===== src/rtl/thermo_dac_pkg.sv =====
// Shared definitions for the thermometer DAC driver: FSM state encoding,
// level-count derivation, binary-to-thermometer conversion and a modulo adder
// used by the data-weighted-averaging pointer.
package thermo_dac_pkg;

  localparam int MAX_NBITS = 6;
  localparam int MAX_NLEV  = (1 << MAX_NBITS) - 1;

  localparam logic [1:0] ST_IDLE   = 2'd0;
  localparam logic [1:0] ST_RAMP   = 2'd1;
  localparam logic [1:0] ST_SETTLE = 2'd2;

  typedef enum logic [1:0] {
    IDLE   = ST_IDLE,
    RAMP   = ST_RAMP,
    SETTLE = ST_SETTLE
  } state_t;

  function automatic int nlev(input int nbits);
    return (1 << nbits) - 1;
  endfunction

  // Bit i is set when code > i; callers truncate to their own level count.
  function automatic logic [MAX_NLEV-1:0] bin2therm(input logic [MAX_NBITS-1:0] code);
    logic [MAX_NLEV-1:0] t;
    t = '0;
    for (int i = 0; i < MAX_NLEV; i++) begin
      t[i] = (int'(code) > i);
    end
    return t;
  endfunction

  // (a + b) mod m, valid while a < m and b <= m, so one subtraction suffices.
  function automatic logic [MAX_NBITS-1:0] mod_add(input logic [MAX_NBITS-1:0] a,
                                                    input logic [MAX_NBITS-1:0] b,
                                                    input logic [MAX_NBITS:0]   m);
    logic [MAX_NBITS:0] s;
    s = {1'b0, a} + {1'b0, b};
    if (s >= m) begin
      s = s - m;
    end
    return s[MAX_NBITS-1:0];
  endfunction

endpackage


===== src/rtl/thermo_dac_driver_rotator.sv =====
// Combinational rotate-left of a thermometer pattern by a pointer (< NLEV).
// With the pointer held at zero it is a pass-through.
module thermo_rotator
  import thermo_dac_pkg::*;
#(
  parameter int NLEV = 3
) (
  input  logic [NLEV-1:0]      din,
  input  logic [MAX_NBITS-1:0] ptr,
  output logic [NLEV-1:0]      dout
);

  // Shift a doubled copy so the bits pushed past the top wrap back to the bottom.
  always_comb begin
    dout = NLEV'(({din, din} << ptr) >> NLEV);
  end

endmodule


===== src/rtl/thermo_dac_driver.sv =====
// Thermometer (unit-element) DAC driver. Accepts a binary target code, walks
// the driven level one step per clock toward it, holds for SETTLE_CYC cycles,
// then pulses done. Optional data-weighted averaging is enabled by defining
// THERMO_DAC_DWA_EN: the active elements are rotated by a pointer that advances
// by the settled level each time a conversion completes.
//
// state  | meaning
// IDLE   | waiting for a code, in_ready high
// RAMP   | cur_code stepping toward target
// SETTLE | holding target for SETTLE_CYC cycles
module thermo_dac_driver
  import thermo_dac_pkg::*;
#(
  parameter  int NBITS      = 2,
  parameter  int SETTLE_CYC = 2,
  localparam int NLEV       = (1 << NBITS) - 1
) (
  input  logic             clk,
  input  logic             rst,
  input  logic             in_valid,
  output logic             in_ready,
  input  logic [NBITS-1:0] in_code,
  output logic [NLEV-1:0]  therm,
  output logic [NBITS-1:0] cur_code,
  output logic             busy,
  output logic             done
);

  localparam int CW = (SETTLE_CYC > 1) ? $clog2(SETTLE_CYC) : 1;
  localparam logic [CW-1:0] SETTLE_LOAD = CW'(SETTLE_CYC - 1);

  state_t                 state;
  logic [NBITS-1:0]       target;
  logic [CW-1:0]          settle_cnt;
  logic [NBITS-1:0]       cur_nxt;
  logic                   enter_idle;
  logic [NLEV-1:0]        therm_base;
  logic [NLEV-1:0]        therm_nxt;
  logic [MAX_NBITS-1:0]   ptr_nxt;

  // Next driven level: one step toward target while ramping, otherwise hold.
  always_comb begin
    cur_nxt    = cur_code;
    enter_idle = 1'b0;
    if (state == RAMP) begin
      cur_nxt = (cur_code < target) ? cur_code + NBITS'(1) : cur_code - NBITS'(1);
    end
    if ((state == SETTLE) && (settle_cnt == '0)) begin
      enter_idle = 1'b1;
    end
  end

  // Plain thermometer pattern for the next level, before any rotation.
  always_comb begin
    therm_base = NLEV'(bin2therm(MAX_NBITS'(cur_nxt)));
  end

`ifdef THERMO_DAC_DWA_EN
  localparam logic [MAX_NBITS:0] NLEV_M = (MAX_NBITS + 1)'(NLEV);

  logic [MAX_NBITS-1:0] ptr;

  // Pointer advances by the settled level as the conversion completes, so the
  // rotated pattern shows up in the same cycle as done.
  always_comb begin
    ptr_nxt = enter_idle ? mod_add(ptr, MAX_NBITS'(cur_code), NLEV_M) : ptr;
  end

  // DWA pointer register.
  always_ff @(posedge clk) begin
    if (rst) begin
      ptr <= '0;
    end else begin
      ptr <= ptr_nxt;
    end
  end
`else
  // Without DWA the rotator sees a zero pointer and passes the pattern through.
  always_comb begin
    ptr_nxt = '0;
  end
`endif

  thermo_rotator #(
    .NLEV (NLEV)
  ) u_rotator (
    .din  (therm_base),
    .ptr  (ptr_nxt),
    .dout (therm_nxt)
  );

  // Sequencing FSM with registered level, switch drive and handshake outputs.
  always_ff @(posedge clk) begin
    if (rst) begin
      state      <= IDLE;
      target     <= '0;
      settle_cnt <= '0;
      cur_code   <= '0;
      therm      <= '0;
      in_ready   <= 1'b1;
      busy       <= 1'b0;
      done       <= 1'b0;
    end else begin
      cur_code <= cur_nxt;
      therm    <= therm_nxt;
      done     <= 1'b0;
      case (state)
        IDLE: begin
          if (in_valid && in_ready) begin
            target   <= in_code;
            in_ready <= 1'b0;
            busy     <= 1'b1;
            if (in_code != cur_code) begin
              state <= RAMP;
            end else begin
              state      <= SETTLE;
              settle_cnt <= SETTLE_LOAD;
            end
          end
        end
        RAMP: begin
          if (cur_nxt == target) begin
            state      <= SETTLE;
            settle_cnt <= SETTLE_LOAD;
          end
        end
        SETTLE: begin
          if (enter_idle) begin
            state    <= IDLE;
            in_ready <= 1'b1;
            busy     <= 1'b0;
            done     <= 1'b1;
          end else begin
            settle_cnt <= settle_cnt - CW'(1);
          end
        end
        default: begin
          state    <= IDLE;
          in_ready <= 1'b1;
          busy     <= 1'b0;
        end
      endcase
    end
  end

endmodule


===== config.mk =====
export PLATFORM = asap7
export DESIGN_NAME = thermo_dac_driver
export DESIGN_NICKNAME = d
export VERILOG_FILES = /design/src/rtl/thermo_dac_pkg.sv /design/src/rtl/thermo_dac_driver_rotator.sv /design/src/rtl/thermo_dac_driver.sv
export SDC_FILE = /design/constraint.sdc
export NUM_CORES = 1
export LEC_CHECK = 0
export BUFFER_PORTS_ARGS = -buffer_cell BUFx2_ASAP7_75t_R
export CORE_MARGIN = 0.75
export CORE_UTILIZATION = 40
export CORNER = TC
export CTS_CLUSTER_SIZE = 25
export DETAILED_ROUTE_END_ITERATION = 8
export GPL_ROUTABILITY_DRIVEN = 0
export GPL_TIMING_DRIVEN = 0
export PLACE_DENSITY = 0.6
export RECOVER_POWER = 50
export SYNTH_ARGS = -nofsm -noshare
export SYNTH_HDL_FRONTEND = slang
export SYNTH_SLANG_ARGS = --single-unit

===== constraint.sdc =====
# times in ps, capacitances in fF
create_clock -name clk -period 425 [get_ports clk]
set_input_delay 0 -clock clk [delete_from_list [all_inputs] [get_ports clk]]
set_output_delay 0 -clock clk [all_outputs]
set_load 1 [all_outputs]

==> After elaboration in Yosys (flattened, before gate mapping) <==
Cells that the tools add are included.
W data, S select, Z words.
{ "classes": {"n_addsub": 3, "mul": 0, "div": 0, "n_lt_le_gt_ge": 4, "n_eq_ne": 9, "shift": 0, "mux": 20, "bitwise": 3, "reduce_logical": 9} }
{ "op_table": {"columns": ["cell", "n"], "rows": [
  ["$mux W2", 6],
  ["$mux W1", 10],
  ["$pmux W1 S3", 3],
  ["$ne A2 B2 Y1 const B", 4],
  ["$pmux W2 S3", 1],
  ["$reduce_and A3 Y1", 2],
  ["$reduce_and A5 Y1", 1],
  ["$gt A2 B1 Y1 const B", 2],
  ["$not A1 Y1", 3],
  ["$reduce_bool A3 Y1", 1],
  ["$add A2 B1 Y2 const B", 1],
  ["$eq A2 B1 Y1 const B", 1],
  ["$eq A2 B2 Y1", 1],
  ["$eq A2 B2 Y1 const B", 1],
  ["$gt A2 B2 Y1 const B", 1],
  ["$logic_and A1 B1 Y1", 2],
  ["$logic_not A2 Y1", 1],
  ["$lt A2 B2 Y1", 1],
  ["$ne A2 B1 Y1 const B", 1],
  ["$ne A2 B2 Y1", 1],
  ["$reduce_and A2 Y1", 1],
  ["$reduce_or A2 Y1", 1],
  ["$sub A2 B1 Y2 const B", 1],
  ["$sub A1 B1 Y1 const B", 1]
]} }
{ "word_totals": {"reg_bits": 13, "latchBits": 0, "ram_bits": 0, "romBits": 0, "in_bits": 5, "output_inout_bits": 8, "mem_count": 0} }

==> Depth between registers and ports, before layout <==
Gate-level depths: netlist of run 1.
{ "depth": {"depth_word": 6, "mapped_depth": 5} }

==> Hierarchy <==
From an unflattened synthesis of run 1, not the netlist that was laid out.
{ "unflattened": {"hier_cells": 97, "area_unflattened_um2": 11.504} }
{ "modules_own_cells": {"columns": ["module", "instances", "cells_each", "area_per_inst_um2", "seq_area_each_um2"], "rows": [
  ["thermo_dac_driver", 1, 72, 9.331, 3.791],
  ["thermo_rotator", 1, 25, 2.172, 0.000]
]} }

==> Worst setup path after synthesis of run 1 <==
OpenSTA, ideal clock, no wires.
{ "synth_path": {"kind": "register to register", "startpoint": "register state[0]", "endpoint": "register busy", "setup_time_ps": 20.1, "arrival_time_ps": 190.8, "required_ps": 404.9, "setup_slack_ps": 214.1, "path_stages_with_launch": 6, "n_path_buf": 1, "synth_period_minus_slack_ps": 210.9, "path_cell_list": "DFFHQNx1 BUFx12f INVx8 OR4x2 OA211x2 NOR2x2"} }
{ "synth_via": {"elab_chain_cells": 5, "word_cells_on_any_way": 10, "cone_classes": "4 x eq/ne; 2 x mux; 1 x bitwise; 3 x reduce/logical"} }
{ "synth_rtl": {"columns": ["element", "line_no", "rtl"], "rows": [
  ["start, declared", "thermo_dac_driver.sv:32", "state_t state;"],
  ["start signal, assigned", "thermo_dac_driver.sv:95", "state <= IDLE;"],
  ["start signal, assigned", "thermo_dac_driver.sv:114", "state <= RAMP;"],
  ["start signal, assigned", "thermo_dac_driver.sv:116", "state <= SETTLE;"],
  ["$eq A2 B2 Y1", "thermo_dac_driver.sv:48, thermo_dac_driver.sv:107", null],
  ["$logic_and A1 B1 Y1", "thermo_dac_driver.sv:48", "if ((state == SETTLE) && (settle_cnt == '0)) begin"],
  ["$mux W1", "thermo_dac_driver.sv:48", null],
  ["$ne A2 B2 Y1 (no source line)", null, null],
  ["$reduce_and A3 Y1 (no source line)", null, null],
  ["end signal, assigned", "thermo_dac_driver.sv:101", "busy <= 1'b0;"],
  ["end signal, assigned", "thermo_dac_driver.sv:112", "busy <= 1'b1;"],
  ["end signal, assigned", "thermo_dac_driver.sv:131", "busy <= 1'b0;"],
  ["end, declared", "thermo_dac_driver.sv:25", "output logic busy,"]
]} }
Several ways; a longest one is shown, not always the timed one.
A chain may end at the register's enable or synchronous reset.

==> Worst setup path in the final report of run 1 <==
{ "layout_path": {"startpoint": "register state[1]", "endpoint": "register busy"} }
The elaborated chain is that of the path after synthesis.

==> summary.md, run 1 <==
| Metric | Value |
|---|---|
| Status | `completed` |
| Place WS | `roughly 210 ps` |
| Nets@finish | `a little under 100` |
| Fin cells | `around 130` |
| Crit path launch type | `flip-flop` |
| Pleak | `about 9.7 nW` |
| Post-synth top area cell | `DFFHQNx1` |
| Ant. Diodes | `0` |
| Hold Vio Cnt, Final | `0` |
| First-pass GRT wire length | `around 260 microns` |
| Sequential area share after synthesis | `0.371` |
| Worst Tran Pin Value | `about 69 ps` |
| Slowest library cell on the worst path | `OR4x2` |
| Final HPWL DP | `about 120 microns` |
| Post-Syn Area | `~9.4 sq um` |
| Clock sink count | `12` |
| Core ar. | `roughly 22 sq um` |
| Largest net degree at the start of global routing | `11` |
| Achievable Freq | `around 4100 MHz` |
| Synth warn | `1` |
| Top-area cell type share of the netlist area | `0.371` |
| CP Cell Sequence | `BUFx2 > INVx1 > OR4x2 > OA211x2 > NOR2x2` |
| WS Path Type | `flip-flop to flip-flop` |
| Cells after synthesis | `73` |
| Total Neg Setup Slack | `0 ps` |
| Hold path endpoint | `state[0]` |
| CTS clk-pin slew, worst paths | `between 20 and 25 ps` |
| Crit. End Element | `flip-flop` |
| Period utilization | `0.576` |
| # resized after CTS | `0` |
| Residual DRC count | `0` |
| IO buf count | `12` |
| CP max stage delay | `between 60 and 70 ps` |
| Worst hold path type | `primary input to flip-flop` |
| Critical path required time | `between 400 and 500 ps` |
| Peak VDD IR | `about 2900 uV` |
| FF-to-FF End | `busy` |
| Grt total ovfl | `0` |
| Vias | `710` |
| M4 WL | `around 16 microns` |
| Final min period | `~240 ps` |
| M3 wire length | `79 microns` |
| H-tree levels | `1` |
| Final Setup Violations | `0` |
| Top-Level Pins | `13` |
| Power Density | `about 9300 nW/um^2` |
| Largest buffer count on any clock path | `2` |
| CP startpoint | `state[1]` |
| Full die area | `about 40 sq um` |
| Die extent in x | `approximately 6.4 microns` |
| Max-slew headroom at the worst pin | `0.785` |
| Register bit total from synthesis | `12` |
| ANT nets after route | `0` |
| Post-Route WL | `~160 microns` |
| Synth Net Count | `~80` |
| Fin. max-slew vios | `0` |
| Max Cap Violations | `0` |
| Hold_sp | `in_valid` |
| Share of cells above drive strength 1 | `0.478` |
| R2R cell count | `5` |
| Initial Util | `0.428` |
| Hold depth | `4` |
| Final WS setup | `between 150 and 200 ps` |
| DRT Pass-1 Iters | `4` |
| Avg Cell Area, Syn | `roughly 0.13 sq um` |
| Ranking of synthesized cells by area | `DFFHQNx1 (37%), OA211x2 (8.7%), OA21x2 (5.4%), AO21x1 (4.6%), INVx1 (4.6%)` |
| Die Y | `6.36 microns` |
| RSZ-0062 raised after global routing | `false` |
| Worst EP arrival | `~270 ps` |
| # rows | `17` |
| Critical Path Fanout Max | `9` |
| M2 WL | `between 50 and 60 microns` |
| Worst Skew | `2.34 ps` |
| Worst r2r src | `state[1]` |
| Clock root buffer | `BUFx2` |
| Placed insts | `between 100 and 150` |
| Drt initial violations | `20` |
| CTS buffer count | `3` |
| Synth unique cells | `25` |
| TritonCTS clock tree | `built` |
| Gr usage total | `0.0500` |
| Vias per cell | `approximately 5.6` |
| Clk Latency, worst-skew pair | `around 40 ps` |
| Final hold slack | `4.19 ps` |
| DR WL/cell | `approximately 1.2 microns` |
| Area growth syn-to-layout | `21.8%` |
| Vias in the first global route | `between 600 and 700` |
| Flop-to-flop setup slack | `180 ps` |
worst max path at each step:
stage | endpoint | slack [ps] | depth (start not counted)
after global routing | busy | 175 | 5
after floorplan | busy | 214 | 5
after CTS | busy | 211 | 5
after detailed placement | busy | 207 | 5
final | busy | 180 | 5
after global placement | busy | 207 | 5
power breakdown:
group | internal, W | switching, W | total (W)
clock | 0.00000730 | 0.0000103 | 0.0000176
sequential | 0.0000425 | 0.00000476 | 0.0000472
combinational | 0.0000225 | 0.0000195 | 0.0000419
total | 0.0000722 | 0.0000346 | 0.000107
worst max-delay path, delay by kind of cell (launching register included):
kind	cells	cell delay (ps)
flops	1	51
compound gates	1	46
simple gates	2	70
buf+inv	2	65
per-stage QoR:
step / total power, W / instance area, sq um / util
final: 0.000107 / 11.5 / 0.521
after floorplan: 0.0000850 / 9.43 / -
after CTS: 0.000110 / 11.8 / 0.535
after global routing: 0.000111 / 11.5 / 0.521
after detailed placement: 0.0000929 / 11.3 / 0.512
after global placement: 0.0000930 / 11.3 / 0.512
cells in the final DEF (no fill, tap or decap):
cell,count
BUFx2,22
INVx1,13
DFFHQNx1,12
OA211x2,7
AO21x1,5
OA21x2,5
OR3x1,4
AND2x2,3
NAND2x1,3
OR4x1,2
AND4x2,2
AND3x1,2
AO32x1,2
AND4x1,2
XOR2x2,2
INVx8,1
NOR2x1,1
AO221x1,1
OR4x2,1
NOR2x2,1
AOI211x1,1
cell type report:
class / count / area, sq um
buffer: 3 / 0.219
clock buffer: 3 / 0.219
fill: 117 / 10.6
inverter: 14 / 0.714
multi-input combinational: 44 / 4.68
sequential: 12 / 3.50
tap: 34 / 0.991
timing repair buffer: 16 / 1.17
state kept, by name, summed over array words and instances (netlist names):
signal	count
done	1
in_ready	1
cur_code	2
target	2
settle_cnt	1
state	2
therm	2
busy	1
cells in the mapped netlist (all sizes together):
| cell type | instances |
|---|---|
| NOR2 | 2 |
| AND3 | 2 |
| AO21 | 5 |
| AND4 | 4 |
| OR3 | 4 |
| OA21 | 5 |
| OR4 | 3 |
| AO32 | 2 |
| AND2 | 3 |
| XOR2 | 2 |
| AOI211 | 1 |
| INV | 14 |
| NAND2 | 3 |
| BUF | 3 |
| AO221 | 1 |
| OA211 | 7 |
| DFFHQN | 12 |
repair_timing:
item,in CTS,in global routing
hold endpoints to repair,4,0
setup buffers,0,0
hold buffers,4,0
cells by family after synthesis:
group,Yosys count,synth area share
AO/OA/AOI/OAI,21,0.246
XOR/XNOR,2,0.0340
buffers and inverters,17,0.133
flip-flops,12,0.371
AND/OR/NAND/NOR,21,0.216
metal layers:
layer | track usage | part of all wire
M7 | 0 | 0
M2 | 0.106 | 0.36
M6 | 0 | 0
M4 | 0.0229 | 0.10
M3 | 0.0977 | 0.50
M5 | 0.0172 | 0.025
Power figures use the tool's default switching activity.
==> inputs of run 2 (changes only) <==
- PLACE_DENSITY: 0.6 -> 0.62
- clock period: 425 -> 206 ps (I/O delays scaled with it)
==> run 2 against run 1 <==
  * Cell count up 4.0%
  * Hold slack worse by 1.5 ps
  * Sequential share of layout area down 1.8 points
  * Maximum frequency increased by 20%
  * Largest power group unchanged
==> summary.md, run 2 (synthesized netlist as in run 1, its figures left out) <==
| Metric | Value |
|---|---|
| Status | `completed` |
| First-pass GRT wire length | `between 200 and 300 microns` |
| Drt initial violations | `11` |
| Internal | `0.000168 W` |
| Final hold slack | `between 2 and 3 ps` |
| Final min period | `approximately 200 ps` |
| FF-to-FF End | `busy` |
| Worst setup path end | `busy` |
| IO buf count | `12` |
| Period utilization | `0.991` |
| Sequential power share | `0.404` |
| Area growth syn-to-layout | `30.0%` |
| Max Cap Violations | `0` |
| Core ar. | `22.1 sq um` |
| Largest buffer count on any clock path | `2` |
| P_sw | `between 0.00007 and 0.00008 W` |
| Worst EP arrival | `between 200 and 250 ps` |
| CTS buffer count | `3` |
| DRT Pass-1 Iters | `2` |
| Post-Route WL | `~160 microns` |
| Most frequent cells in the layout | `BUFx2 (20), DFFHQNx1 (11), INVx1 (10)` |
| Top-Level Pins | `13` |
| Final Setup Violations | `0` |
| Initial Util | `0.428` |
| CP max stage delay | `about 56 ps` |
| Largest net degree at the start of global routing | `11` |
| RSZ-0062 raised after global routing | `true` |
| Clock share of power | `0.194` |
| CP Cell Sequence | `BUFx12 > INVx8 > OR4x2 > OA211x2 > NOR2x2` |
| Residual DRC count | `0` |
| R2R cell count | `5` |
| Vias per cell | `between 5 and 6` |
| Worst Skew | `2.58 ps` |
| Net Sw Frac | `0.311` |
| Gr usage total | `0.0543` |
| Critical path required time | `between 200 and 250 ps` |
| Finished Core Util | `0.556` |
| Fin cells | `around 130` |
| Worst Tran Pin Value | `just over 70 ps` |
| DR WL/cell | `~1.3 microns` |
| Final Cell Area | `roughly 12 sq um` |
| Max-slew headroom at the worst pin | `0.776` |
| Hold Vio Cnt, Final | `0` |
| Worst r2r src | `state[0]` |
| CTS clk-pin slew, worst paths | `24 ps` |
| Slowest library cell on the worst path | `DFFHQNx1` |
| # rows | `17` |
| Full die area | `40.4 sq um` |
| Ant. Diodes | `0` |
| Power Density | `roughly 20000 nW/um^2` |
| WS Path Type | `flip-flop to flip-flop` |
| Critical Path Fanout Max | `4` |
| CP startpoint | `state[0]` |
| Combinational share of power | `0.402` |
| Placed insts | `119` |
| Peak VDD IR | `about 5800 uV` |
| Vias in the first global route | `680` |
| Clock sink count | `12` |
| TritonCTS clock tree | `built` |
| Vias | `between 700 and 800` |
| Clk Latency, worst-skew pair | `~41 ps` |
| Flop-to-flop setup slack | `slightly below 2 ps` |
| Worst hold path type | `primary input to flip-flop` |
| ANT nets after route | `0` |
| Hold_sp | `in_valid` |
| Fin. max-slew vios | `0` |
| Total power | `0.000244 W` |
| Crit. End Element | `flip-flop` |
| Share of cells above drive strength 1 | `0.546` |
| Grt total ovfl | `0` |
| Achievable Freq | `4900 MHz` |
| Pleak | `11.3 nW` |
| Crit path launch type | `flip-flop` |
| Clock root buffer | `BUFx2` |
| Die extent in x | `around 6.4 microns` |
| Final HPWL DP | `between 100 and 150 microns` |
| H-tree levels | `1` |
| Nets@finish | `around 100` |
| Placed cell areas | `about 11 sq um` |
| Commonest non-fill, non-tap cell in the layout | `BUFx2` |
| Die Y | `6.36 microns` |
-- run 2: changes by cell type in the layout (fill, tap and decap cells not counted) --
cell | previous run | this run
BUFx3 | 0 | 4
INVx1 | 13 | 10
BUFx2 | 22 | 20
INVx2 | 0 | 2
BUFx12 | 0 | 1
BUFx4f | 0 | 1
BUFx6f | 0 | 1
DFFHQNx1 | 12 | 11
DFFHQNx2 | 0 | 1
INVx3 | 0 | 1
-- run 2: layer usage --
layer,GRT usage,wire (microns)
M2,0.120,65
M3,0.102,77
M7,0,0
M4,0.0166,15
M6,0,0
M5,0.0269,6
-- run 2: metrics by stage --
step	setup TNS [ps]	setup slack, ps
global placement	-11.5	-11.5
global route	-3.19	-3.19
floorplan	-4.85	-4.85
CTS	-1.74	-1.52
detailed placement	-11.7	-11.7
finish	0	1.92
-- run 2: power by group through the flow --
stage / Sequential, W / Combinational (W) / Clock [W]
5_1_grt: 0.0000996 / 0.000103 / 0.0000510
2_1_floorplan: 0.000100 / 0.0000751 / 0
6_report: 0.0000985 / 0.0000981 / 0.0000472
3_5_place_dp: 0.000102 / 0.0000901 / 0
4_1_cts: 0.0000979 / 0.0000974 / 0.0000484
3_3_place_gp: 0.000101 / 0.0000897 / 0
-- run 2: cell type report --
cell class                      instances  area [sq um]
Fill cell                             123          9.80
Multi-Input combinational cell         44          4.68
Sequential cell                        12          3.51
Timing Repair Buffer                   21          1.66
Tap cell                               34         0.991
Inverter                               14         0.773
Clock buffer                            4         0.335
Buffer                                  2         0.306
-- run 2: worst min path at each step --
| stage | to | slack [ps] | cells after the start |
|---|---|---|---|
| final | state[0] | 3 | 4 |
| after global routing | state[0] | 2 | 4 |
| after CTS | state[0] | 0.3 | 4 |
| after detailed placement | busy | 20 | 2 |
| after global placement | busy | 20 | 2 |
| after floorplan | state[0] | -4 | 1 |
-- run 2: what timing repair did --
item,in CTS,in global routing
setup endpoints to repair,1,4
endpoints found under the hold margin,4,0
setup buffers,4,1
gates resized for setup,1,3
pin swaps,2,3
hold buffers,4,0
-- run 2: worst max-delay path: cells and delay by family, from the launching register on --
family,cells,cell delay [ps]
AND/OR/NAND/NOR,2,60
flip-flops,1,56
AO/OA/AOI/OAI,1,44
buffers and inverters,2,34
==> inputs of run 3 (changes only) <==
- PLACE_DENSITY: 0.62 -> default
- PLACE_DENSITY_LB_ADDON: default -> 0.2
- SYNTH_HIERARCHICAL: default -> 1
- SYNTH_MINIMUM_KEEP_SIZE: default -> 0
==> run 3 against run 2 <==
  * The flow now finishes with violations (setup timing)
  * Non-clock buffer count shrank 1
  * Largest power group is now combinational logic
  * Register-to-register slack worse by 86 ps
  * Utilization about the same
  * Power up 6.0%
  * Sequential power increased by 4%
  * Synthesized cell count up 33%
  * Routed wire length grew 10%
  * Combinational power is 15% higher
  * Design area is 24% higher
  * First-iteration DRC count grew to 5.2 times the previous value
  * Critical path depth grew 3
  * Global-route usage is 0.11 points lower
==> summary.md, run 3 <==
| Metric | Value |
|---|---|
| Clock sink count | `13` |
| Post-Syn Area | `approximately 12 sq um` |
| Cells after synthesis | `97` |
| Placed insts | `between 150 and 200` |
| Finished Core Util | `0.556` |
| Count leader, synth | `INVx1` |
| Fin cells | `between 150 and 200` |
| Worst Tran Pin Value | `44.1 ps` |
| Most frequent cells in the layout | `BUFx2 (22), TIELOx1 (19), INVx1 (16)` |
| First-pass GRT wire length | `about 340 microns` |
| Final min period | `290 ps` |
| Largest net degree at the start of global routing | `11` |
| Achievable Freq | `between 3000 and 4000 MHz` |
| Gr usage total | `0.0533` |
| Drt initial violations | `between 50 and 60` |
| Vias in the first global route | `roughly 910` |
| Synth unique cells | `26` |
| WS Path Type | `flip-flop to flip-flop` |
| M2 WL | `between 60 and 70 microns` |
| Period utilization | `1.41` |
| Final HPWL DP | `between 100 and 150 microns` |
| Clk Latency, worst-skew pair | `42 ps` |
| DR WL/cell | `slightly above 1 microns` |
| Largest buffer count on any clock path | `2` |
| Post-Route WL | `around 180 microns` |
| Peak VDD IR | `approximately 6400 uV` |
| Sequential area share after synthesis | `0.330` |
| Vias | `about 900` |
| Register area | `around 3.8 sq um` |
| Share of cells above drive strength 1 | `0.475` |
| Top-Level Pins | `13` |
| Grt total ovfl | `0` |
| ANT nets after route | `0` |
| Final Setup Violations | `4` |
| Worst hold path type | `primary input to flip-flop` |
| H-tree levels | `1` |
| Max reg flops | `3` |
| Worst EP arrival | `330 ps` |
| Top reg by flops | `therm` |
| Vias per cell | `~5` |
| Fill cells | `140` |
| IO buf count | `12` |
| Predominant post-synthesis flop cell | `DFFHQNx1` |
| Power Density | `between 15000 and 20000 nW/um^2` |
| Initial Util | `0.419` |
| Commonest non-fill, non-tap cell in the layout | `BUFx2` |
| Crit. End Element | `flip-flop` |
| Post-synth ARST share | `0` |
| Die extent in x | `~6.9 microns` |
| Core ar. | `approximately 27 sq um` |
| Top-area cell type share of the netlist area | `0.330` |
| Hold Vio Cnt, Final | `0` |
| TritonCTS clock tree | `built` |
| Area growth syn-to-layout | `32.4%` |
| Full die area | `about 47 sq um` |
| M3 wire length | `between 80 and 90 microns` |
| M4 WL | `19 microns` |
| Ant. Diodes | `0` |
| RSZ-0062 raised after global routing | `true` |
| Critical path required time | `~250 ps` |
| Nets@finish | `145` |
| Avg Cell Area, Syn | `~0.12 sq um` |
| CTS clk-pin slew, worst paths | `between 20 and 25 ps` |
| Max Cap Violations | `0` |
| Flop-to-flop setup slack | `-84 ps` |
| Multi-input gate area | `around 6.6 sq um` |
| Synth warn | `33` |
| Pleak | `roughly 14 nW` |
| DRT Pass-1 Iters | `4` |
| Register bit total from synthesis | `13` |
| CTS buffer count | `3` |
| Worst Skew | `~3.2 ps` |
| Crit path launch type | `flip-flop` |
| Final WS setup | `-83.7 ps` |
| Residual DRC count | `0` |
| Max-slew headroom at the worst pin | `0.862` |
| Fin. max-slew vios | `0` |
| Failing checks | `setup timing` |
| Clock root buffer | `BUFx2` |
| Post-synth top area cell | `DFFHQNx1` |
| Status | `finished, violations left` |
| # rows | `19` |
| Critical Path Fanout Max | `4` |
| Commonest cells post-synth | `INVx1 (16), DFFHQNx1 (13), AND2x2 (11)` |
| Die Y | `a little under 7 microns` |
| Ranking of synthesized cells by area | `DFFHQNx1 (33%), AND2x2 (8.4%), OA211x2 (7.1%), INVx1 (6.1%), OA21x2 (4.4%)` |
[run 3: cell type report]
cell class | count | area share
Sequential cell | 13 | 0.251
Multi-Input combinational cell | 61 | 0.431
Buffer | 1 | 0.00478
Tie cell | 19 | 0.0545
Inverter | 20 | 0.0632
Timing Repair Buffer | 21 | 0.104
Clock buffer | 4 | 0.0191
Tap cell | 38 | 0.0727
[run 3: cell families after synthesis]
family,synth area share
simple gates,0.288
compound gates,0.234
buf+inv,0.103
flops,0.330
xor+xnor,0.0418
other cells,0.00380
[run 3: through the flow]
stage / TNS [ps] / area, sq um / setup WS (ps) / total power [W] / hold WS (ps)
5_1_grt: -268 / 15.2 / -90.3 / 0.000269 / 12.3
3_3_place_gp: -318 / 14.3 / -102 / 0.000211 / 17.2
2_1_floorplan: -251 / 12.3 / -87.9 / 0.000197 / -4.31
6_report: -243 / 15.2 / -83.7 / 0.000258 / 13.9
4_1_cts: -277 / 15.2 / -92.3 / 0.000261 / 12.4
3_5_place_dp: -323 / 14.3 / -102 / 0.000212 / 17.4
[run 3: final timing paths]
path,from,to,cells after the start
worst min register to register,settle_cnt,done,1
worst min-delay path,in_code[0],target[0],3
worst max register to register,state[1],therm[0],8
worst max-delay path,state[1],therm[0],8
[run 3: what timing repair did]
action | 4_1_cts | 5_1_grt
pin swaps | 1 | 7
setup buffers | 4 | 1
endpoints found under the setup margin | 7 | 9
gates resized for setup | 2 | 2
hold buffers | 4 | 0
hold endpoints to repair | 2 | 0
[run 3: power by group]
group	switching (W)	total [W]	internal (W)
Combinational	0.0000475	0.000113	0.0000658
Clock	0.0000234	0.0000431	0.0000197
Sequential	0.0000106	0.000102	0.0000915
[run 3: per-layer routing]
| layer | part of all wire | vias up | global-route usage |
|---|---|---|---|
| M1 | - | 397 | - |
| M2 | 0.38 | 441 | 0.108 |
| M3 | 0.49 | 53 | 0.108 |
| M4 | 0.10 | 10 | 0.0268 |
| M5 | 0.022 | 0 | 0.0161 |
| M6 | 0 | 0 | 0 |
| M7 | 0 | - | 0 |
[run 3: worst max-delay path, stage by stage, from the launching register on]
cell      delay (ps)
DFFHQNx1          67
BUFx3             29
AO32x1            27
AO221x2           43
OR2x6             29
AO21x1            22
AND2x2            21
OA211x2           30
AND2x2            19
